`src/rtl/open_collector_frame_tx.sv`:
```
// Byte-framing transmitter for a shared, pulled-up serial line.
// Sends start, 8 data bits LSB first, odd parity and stop. It waits for an idle
// line before each frame and backs off when another driver pulls the line low
// while this block has it released.
module open_collector_frame_tx #(
    parameter int unsigned CLKS_PER_BIT = 16,
    parameter int unsigned IDLE_BITS    = 2
) (
    input  logic       CLK,
    input  logic       RST,
    input  logic [7:0] TX_DATA,
    input  logic       TX_VALID,
    output logic       TX_READY,
    input  logic       LINE_IN,
    output logic       TX_BIT,
    output logic       BUSY,
    output logic       DONE,
    output logic       COLLISION
);

    localparam int unsigned BT_W        = (CLKS_PER_BIT > 1) ? $clog2(CLKS_PER_BIT) : 1;
    localparam int unsigned IDLE_CYCLES = IDLE_BITS * CLKS_PER_BIT;
    localparam int unsigned IC_W        = $clog2(IDLE_CYCLES + 1);

    localparam logic [BT_W-1:0] BT_LAST = BT_W'(CLKS_PER_BIT - 1);
    localparam logic [BT_W-1:0] BT_MID  = BT_W'(CLKS_PER_BIT / 2);
    localparam logic [IC_W-1:0] IC_FULL = IC_W'(IDLE_CYCLES);

    localparam logic [2:0] S_IDLE   = 3'd0;
    localparam logic [2:0] S_WAIT   = 3'd1;
    localparam logic [2:0] S_START  = 3'd2;
    localparam logic [2:0] S_DATA   = 3'd3;
    localparam logic [2:0] S_PARITY = 3'd4;
    localparam logic [2:0] S_STOP   = 3'd5;

    logic [2:0]      state_q, state_nxt;
    logic [BT_W-1:0] bit_tmr_q, bit_tmr_nxt;
    logic [2:0]      bit_cnt_q, bit_cnt_nxt;
    logic [IC_W-1:0] idle_cnt_q, idle_cnt_nxt;
    logic [7:0]      data_q, data_nxt;
    logic            parity_q, parity_nxt;
    logic            tx_bit_q, tx_bit_nxt;
    logic            busy_q, busy_nxt;
    logic            done_q, done_nxt;
    logic            coll_q, coll_nxt;
    logic            sync1_q, line_sync;
    logic            bit_end;
    logic            collide;
    logic [2:0]      next_idx;

    assign TX_READY  = (state_q == S_IDLE);
    assign TX_BIT    = tx_bit_q;
    assign BUSY      = busy_q;
    assign DONE      = done_q;
    assign COLLISION = coll_q;

    // Two-flop synchronizer for the asynchronous line level; idles high.
    always_ff @(posedge CLK or posedge RST) begin
        if (RST) begin
            sync1_q   <= 1'b1;
            line_sync <= 1'b1;
        end else begin
            sync1_q   <= LINE_IN;
            line_sync <= sync1_q;
        end
    end

    // State and registered-output storage.
    always_ff @(posedge CLK or posedge RST) begin
        if (RST) begin
            state_q    <= S_IDLE;
            bit_tmr_q  <= '0;
            bit_cnt_q  <= '0;
            idle_cnt_q <= '0;
            data_q     <= '0;
            parity_q   <= 1'b0;
            tx_bit_q   <= 1'b1;
            busy_q     <= 1'b0;
            done_q     <= 1'b0;
            coll_q     <= 1'b0;
        end else begin
            state_q    <= state_nxt;
            bit_tmr_q  <= bit_tmr_nxt;
            bit_cnt_q  <= bit_cnt_nxt;
            idle_cnt_q <= idle_cnt_nxt;
            data_q     <= data_nxt;
            parity_q   <= parity_nxt;
            tx_bit_q   <= tx_bit_nxt;
            busy_q     <= busy_nxt;
            done_q     <= done_nxt;
            coll_q     <= coll_nxt;
        end
    end

    // Next-state, bit timing, collision back-off and next output values.
    always_comb begin
        state_nxt    = state_q;
        bit_tmr_nxt  = bit_tmr_q;
        bit_cnt_nxt  = bit_cnt_q;
        idle_cnt_nxt = idle_cnt_q;
        data_nxt     = data_q;
        parity_nxt   = parity_q;
        tx_bit_nxt   = tx_bit_q;
        done_nxt     = 1'b0;
        coll_nxt     = 1'b0;
        next_idx     = bit_cnt_q + 3'd1;
        bit_end      = (bit_tmr_q == BT_LAST);
        // Only meaningful while the line is released: someone else holds it low.
        collide      = tx_bit_q && (bit_tmr_q == BT_MID) && !line_sync;

        case (state_q)
            S_IDLE: begin
                tx_bit_nxt = 1'b1;
                if (TX_VALID) begin
                    data_nxt     = TX_DATA;
                    parity_nxt   = ~^TX_DATA;
                    idle_cnt_nxt = '0;
                    state_nxt    = S_WAIT;
                end
            end
            S_WAIT: begin
                tx_bit_nxt  = 1'b1;
                bit_tmr_nxt = '0;
                if (idle_cnt_q == IC_FULL) begin
                    state_nxt    = S_START;
                    tx_bit_nxt   = 1'b0;
                    idle_cnt_nxt = '0;
                end else if (line_sync) begin
                    idle_cnt_nxt = idle_cnt_q + IC_W'(1);
                end else begin
                    idle_cnt_nxt = '0;
                end
            end
            S_START: begin
                if (bit_end) begin
                    state_nxt   = S_DATA;
                    bit_tmr_nxt = '0;
                    bit_cnt_nxt = '0;
                    tx_bit_nxt  = data_q[0];
                end else begin
                    bit_tmr_nxt = bit_tmr_q + BT_W'(1);
                end
            end
            S_DATA, S_PARITY, S_STOP: begin
                if (collide) begin
                    state_nxt    = S_WAIT;
                    tx_bit_nxt   = 1'b1;
                    coll_nxt     = 1'b1;
                    idle_cnt_nxt = '0;
                    bit_tmr_nxt  = '0;
                end else if (bit_end) begin
                    bit_tmr_nxt = '0;
                    if (state_q == S_DATA) begin
                        if (bit_cnt_q == 3'd7) begin
                            state_nxt  = S_PARITY;
                            tx_bit_nxt = parity_q;
                        end else begin
                            bit_cnt_nxt = next_idx;
                            tx_bit_nxt  = data_q[next_idx];
                        end
                    end else if (state_q == S_PARITY) begin
                        state_nxt  = S_STOP;
                        tx_bit_nxt = 1'b1;
                    end else begin
                        state_nxt  = S_IDLE;
                        tx_bit_nxt = 1'b1;
                        done_nxt   = 1'b1;
                    end
                end else begin
                    bit_tmr_nxt = bit_tmr_q + BT_W'(1);
                end
            end
            default: begin
                state_nxt  = S_IDLE;
                tx_bit_nxt = 1'b1;
            end
        endcase

        busy_nxt = (state_nxt != S_IDLE);
    end

endmodule

```
`config.mk`:
```
export PLATFORM = asap7
export DESIGN_NAME = open_collector_frame_tx
export DESIGN_NICKNAME = d
export VERILOG_FILES = /design/src/rtl/open_collector_frame_tx.sv
export SDC_FILE = /design/constraint.sdc
export NUM_CORES = 1
export LEC_CHECK = 0
export BUFFER_PORTS_ARGS = -buffer_cell BUFx2_ASAP7_75t_R
export CORE_MARGIN = 1.5
export CORE_UTILIZATION = 59
export CORNER = TC
export DETAILED_ROUTE_END_ITERATION = 6
export PLACE_DENSITY = 0.81
export SETUP_SLACK_MARGIN = 10.0
export SYNTH_ARGS = -nofsm -noshare
export SYNTH_HDL_FRONTEND = slang
export SYNTH_SLANG_ARGS = --single-unit
```
`constraint.sdc`:
```
# times in ps, capacitances in fF
create_clock -name CLK -period 330 [get_ports CLK]
set_input_delay 0 -clock CLK [delete_from_list [all_inputs] [get_ports CLK]]
set_output_delay 0 -clock CLK [all_outputs]
set_load 0.5 [all_outputs]
```
==> results of run 1 <==
==> worst max-delay path by stage <==
stage / to / startpoint / cells past startpoint
after floorplan: bit_tmr_q[2] / state_q[2] / 6
after global placement: bit_tmr_q[2] / state_q[2] / 5
after detailed placement: TX_BIT / bit_tmr_q[0] / 5
after CTS: idle_cnt_q[4] / bit_tmr_q[0] / 5
after global routing: idle_cnt_q[4] / bit_tmr_q[0] / 5
final: idle_cnt_q[4] / bit_tmr_q[0] / 5
==> worst min-delay path: stages <==
cell	delay [ps]
BUFx2	24
OAI21x1	16
AOI22x1	17
OAI21x1	11
==> cell type report <==
class	instances	area share [%]
clock buffer	6	1.343
inverter	23	3.089
multi-input combinational	125	40.02
sequential	31	36.08
tap	48	4.297
tie	31	4.163
timing repair buffer	48	11.01
==> cell usage after synthesis (2+ instances only) <==
cell         number  share of area, %
DFFASRHQNx1      31                44
INVx1            23               3.7
OA21x2           18               6.8
AO21x1           15               4.9
NAND2x1          14               4.5
AND3x1           13               4.2
BUFx2            10               2.7
AND2x2            8               2.6
OAI21x1           8               3.5
XNOR2x2           7               4.2
OR3x1             6               1.9
NOR2x1            5               1.6
AO221x1           4               2.2
OA211x2           4               1.7
OR2x2             4               1.3
OR4x1             4               1.5
XOR2x2            4               2.4
AND4x1            3               1.1
BUFx6f            3               1.6
AOI22x1           2               1.1
==> per-layer routing <==
metal,global-route usage [%],up-vias,wire (um)
M7,0,-,0
M6,0,0,0
M5,2.516,0,14
M1,-,765,-
M2,13.28,1055,166
M3,12.88,98,249
M4,2.305,18,49
==> where the power goes <==
group          internal [uW]  switching (uW)  total, uW
clock network           18.5            34.5       52.9
logic                   44.8            31.5       76.3
registers               99.0            8.42        107
==> cells in the final DEF (no fill, tap or decap), drive strengths merged <==
cell type  Yosys  routed
OAI22          1       1
TIEHI          1      31
XOR2           4       4
AO21          15      15
NOR2           5       5
OA21          18      18
AND4           3       3
OR5            1       1
AND2           8       8
AO22           1       1
NAND2         14      14
OR3            7       7
OR4            4       4
AOI22          2       2
OA33           1       1
OR2            4       4
INV           23      23
OAI21          8       8
AO32           1       1
AND3          13      13
AO221          4       4
DFFASRHQN     31      31
OA211          4       4
BUF           13      54
XNOR2          7       7
==> flip-flops by register name, summed over array words and instances (netlist names) <==
| name | cells |
|---|---|
| BUSY | 1 |
| COLLISION | 1 |
| DONE | 1 |
| TX_BIT | 1 |
| bit_cnt_q | 3 |
| bit_tmr_q | 4 |
| data_q | 8 |
| idle_cnt_q | 6 |
| line_sync | 1 |
| parity_q | 1 |
| state_q | 3 |
| sync1_q | 1 |
==> kinds of logic after synthesis <==
group | count (synthesis)
simple gates | 59
compound gates | 55
buf+inv | 36
flops | 31
xor+xnor | 11
other cells | 1
==> through the flow <==
stage               hold WS (ps)  area (um2)  power, uW  worst slack, ps
finish                     2.518       32.57      236.7            37.15
global route               1.271       32.57      244.7            27.49
CTS                        1.779       32.57      236.7            38.11
detailed placement         5.501       30.24      175.6            43.59
global placement           5.437       30.24      174.8            44.29
floorplan                 -10.38       28.31      165.9            55.38
==> results.cfg, run 1 <==
[sta]
period_share_pct = 88.74
hold_violations = 0
max_freq_mhz = 3415
rsz0062_at_grt = false
fin_skew_ps = 4.842
tightest_slew_ps = 176.3
setup_viol_count_final = 0
fin_crit_ps = 292.8
tns_ps = 0
maxSlewViolCount = 0
max_slew_margin_pct = 44.91

[placed_design]
dpl.cell_count = 280
port_buffers = 16
gp_congestion = 0.5170
hpwl_um = 349.9

[pwr]
p_leak_uw = 0.02421
p_per_area_nw_per_um2 = 7267
vdd_drop_max_mv = 1.358

[worst_hold_path]
hold_start = TX_VALID
min_to = idle_cnt_q[0]
hold_class = in -> reg
holdPathStages = 4

[clock_network]
numCtsBuffers = 5
clockBufferDepth = 2
insertion_delay_ps = 50
cts_setup_buffers = 0
cts.clk_slew.worst_paths_ps = 29
cts_sinks = 31
htreeDepth = 2
cts_root_buffer = BUFx2
cts_tree = built
cts-resized-gates = 0
ctsHoldBuffers = 26

[setup_path]
reg2regPathDepth = 5
crit_path_cell_trace = AND4x1, NAND2x1, AO221x1, XOR2x2, AND2x2
path_buf_inv = 0
cpPeakStageDelay_ps = 90
cp_max_fo = 9
path_class = reg -> reg
setup.worst_path.end_class = register
critPathTopFamily = simple AND/OR/NAND/NOR gates
cp.arrival_ps = 325
required_ps = 362
crit_path_start_kind = register
reg2reg_slack_ps = 37
worstReg2RegStart = bit_tmr_q[0]
reg2reg_to = idle_cnt_q[4]
cp_slowest_cell = DFFASRHQNx1

[synth]
synth_simple_gate_area_share_pct = 19.65
yosysSeqAreaShare_pct = 43.52
synth_comb_area_leader = compound AO/OA/AOI/OAI gates
synth-seq-cells = 31
synthArstFlopShare_pct = 100.0
synth-xor-area-share_pct = 6.533
postSynthCellCount = 193
synth_ff_type = DFFASRHQNx1
synth_cell_types = 27
yosys_warnings = 1
syn-cell-area_um2 = 27.00
syn_area_per_cell_um2 = 0.1399
synth_adder_area_share_pct = 0
synth_compound_area_share_pct = 22.08

[layout]
num_antenna_cells = 0
area_growth_pct = 20.63
post-route-util_pct = 74.47
finalNonFillerCells = 312
register_area_um2 = 11.75
multi_input_area_um2 = 13.03
n_fill_cell = 249
drive_gt1_share_pct = 38.26
nets = 277

[die]
die_height_um = 9.765
rows = 24
start_util_pct = 61.73
core_um2 = 43.74
ios = 17
die_width_um = 9.765
die_area_um2 = 95.36

[route]
wl_per_cell_um = 1.535
avgViaCountPerCell = 6.205
vias = 1936
drt_pass1_iterations = 3
routed_wirelength_um = 479
drt_first_iter_violations = 26
ant_nets = 0
drc = 0

[grt]
grt_first_pass_wirelength_um = 807
track_usage_pct = 6.361
grt-ovfl-total = 0
grt_pass1_vias = 1833
grt_max_degree = 21

[run_status]
run_status = complete, no violations

[flow_run]
cap_violations = 0
No activity file was read; power rests on OpenSTA's default activity.
==> run 2: changes to the inputs <==
- CORE_UTILIZATION: 59 -> 60
- PLACE_DENSITY: 0.81 -> 0.82
- clock period: 330 -> 380 ps (I/O delays scaled with it)
==> run 2 against run 1 <==
  * Die area shrank 1.2%
  * Power shrank 14%
  * Final cell count shrank 0.96%
  * Clock skew shrank 1.0 ps
  * Sequential share of layout area grew 0.29 points
  * Largest cell class unchanged
  * Sequential cell count is the same
  * Critical path depth is the same
  * Clock power shrank 16%
  * Combinational power shrank 12%
  * Critical endpoint is now bit_tmr_q[2]
  * First-iteration DRC count grew to 2.5 times the previous value
  * Non-clock buffer count shrank 3
==> results.cfg, run 2 (same netlist as run 1, synthesis figures left out) <==
[layout]
num_antenna_cells = 0
area_growth_pct = 19.66
final_cell_mix = 48 x BUFx2, 31 x DFFASRHQNx1, 31 x TIEHIx1
largest_reg_flops = 8
n_fill_cell = 226
drive_gt1_share_pct = 37.55
reg_top3 = data_q (8), idle_cnt_q (6), bit_tmr_q (4)
layout_commonest_cell = BUFx2
top_register = data_q
nets = 274

[clock_network]
cts.clk_slew.worst_paths_ps = 25
cts_root_buffer = BUFx2
cts-resized-gates = 0
cts_sinks = 31
clockBufferDepth = 2
htreeDepth = 2
cts_tree = built
numCtsBuffers = 5
insertion_delay_ps = 49

[setup_path]
cp_max_fo = 13
crit_path_start_kind = register
crit_path_cell_trace = INVx1, AO21x1, OR3x1, XOR2x2, OA21x2
cp_slowest_cell = DFFASRHQNx1
setup.worst_path.end_class = register
required_ps = 415
reg2regPathDepth = 5
cpPeakStageDelay_ps = 101
cp.arrival_ps = 337
path_class = reg -> reg

[pwr]
p_leak_uw = 0.02364
vdd_drop_max_mv = 1.315
p_per_area_nw_per_um2 = 6334

[placed_design]
dp_slack_ps = 81.17
hpwl_um = 344.5
port_buffers = 16
gp_congestion = 0.5112

[worst_hold_path]
holdPathStages = 4
hold_class = in -> reg

[route]
drc = 0
avgViaCountPerCell = 6.417
drt_pass1_iterations = 4
vias = 1983
ant_nets = 0
drt_first_iter_violations = 66
routed_wirelength_um = 497
wl_per_cell_um = 1.608

[sta]
tns_ps = 0
tightest_slew_ps = 184.6
period_share_pct = 79.53
setup_viol_count_final = 0
fin_skew_ps = 3.813
max_slew_margin_pct = 42.30
fin_ws_ps = 77.79
rsz0062_at_grt = false
fin_crit_ps = 302.2
max_freq_mhz = 3309
hold_violations = 0
maxSlewViolCount = 0

[grt]
grt_first_pass_wirelength_um = 820
grt_pass1_vias = 1819
track_usage_pct = 6.590
grt_max_degree = 22
grt-ovfl-total = 0

[run_status]
run_status = complete, no violations

[die]
die_height_um = 9.708
rows = 24
start_util_pct = 62.23
die_width_um = 9.708
ios = 17
core_um2 = 43.39
die_area_um2 = 94.25

[flow_run]
cap_violations = 0
run 2: changes by cell type in the layout (fill, tap and decap cells not counted), sizes merged:
cell / previous run / this run
BUF: 54 / 51
run 2: worst paths after layout:
| kind | endpoint | startpoint | slack, ps |
|---|---|---|---|
| setup reg to reg | bit_tmr_q[2] | state_q[2] | 78 |
| min in group asynchronous | bit_cnt_q[2] | RST | 6 |
| hold reg to reg | line_sync | sync1_q | 49 |
| hold / removal | idle_cnt_q[0] | TX_VALID | 2 |
| max in group asynchronous | state_q[0] | RST | 279 |
| setup / recovery | bit_tmr_q[2] | state_q[2] | 78 |
run 2: critical path, delay by kind of cell (launching register included):
family                 cells  cell delay [ps]
AO/OA/AOI/OAI              2               61
flip-flops                 1              101
buffers and inverters      1               47
AND/OR/NAND/NOR            1               40
XOR/XNOR                   1               37
run 2: layout make-up:
class / instances / area, um2 / area share, %
clock buffers: 6 / 0.4374 / 1.354
repair buffers: 45 / 3.324 / 10.29
inverters: 23 / 1.006 / 3.114
tie cells: 31 / 1.356 / 4.197
flip-flops and latches: 31 / 11.75 / 36.37
well taps: 48 / 1.400 / 4.332
multi-input cells: 125 / 13.03 / 40.34
run 2: through the flow:
stage          power [uW]  hold slack (ps)  instances  util, %  area (um2)
2_1_floorplan       144.1           -10.38        223        -       28.31
3_3_place_gp        151.1            5.415        277    69.09       29.98
3_5_place_dp        151.7            5.623        277    69.09       29.98
4_1_cts             203.4            1.042        309    74.46       32.31
5_1_grt             211.3            3.414        309    74.46       32.31
6_report            204.7            2.222        309    74.46       32.31
run 2: repair_timing:
action	4_1_cts	5_1_grt
endpoints found under the hold margin	26	0
hold buffers	26	0
setup buffers	0	0
run 2: where the power goes:
part / internal, uW / switching [uW] / total (uW)
registers: 86.0 / 7.58 / 93.6
clock network: 16.0 / 28.2 / 44.2
logic: 38.6 / 28.2 / 66.8
total: 141 / 64.0 / 205
run 2: metal layers:
layer  vias up  GRT usage [%]  wire, um
M4          16          2.054        53
M6           0              0         0
M5           0          2.039        14
M3         112          14.19       264
M1         759              -         -
M2        1096          13.52       164
M7           -              0         0
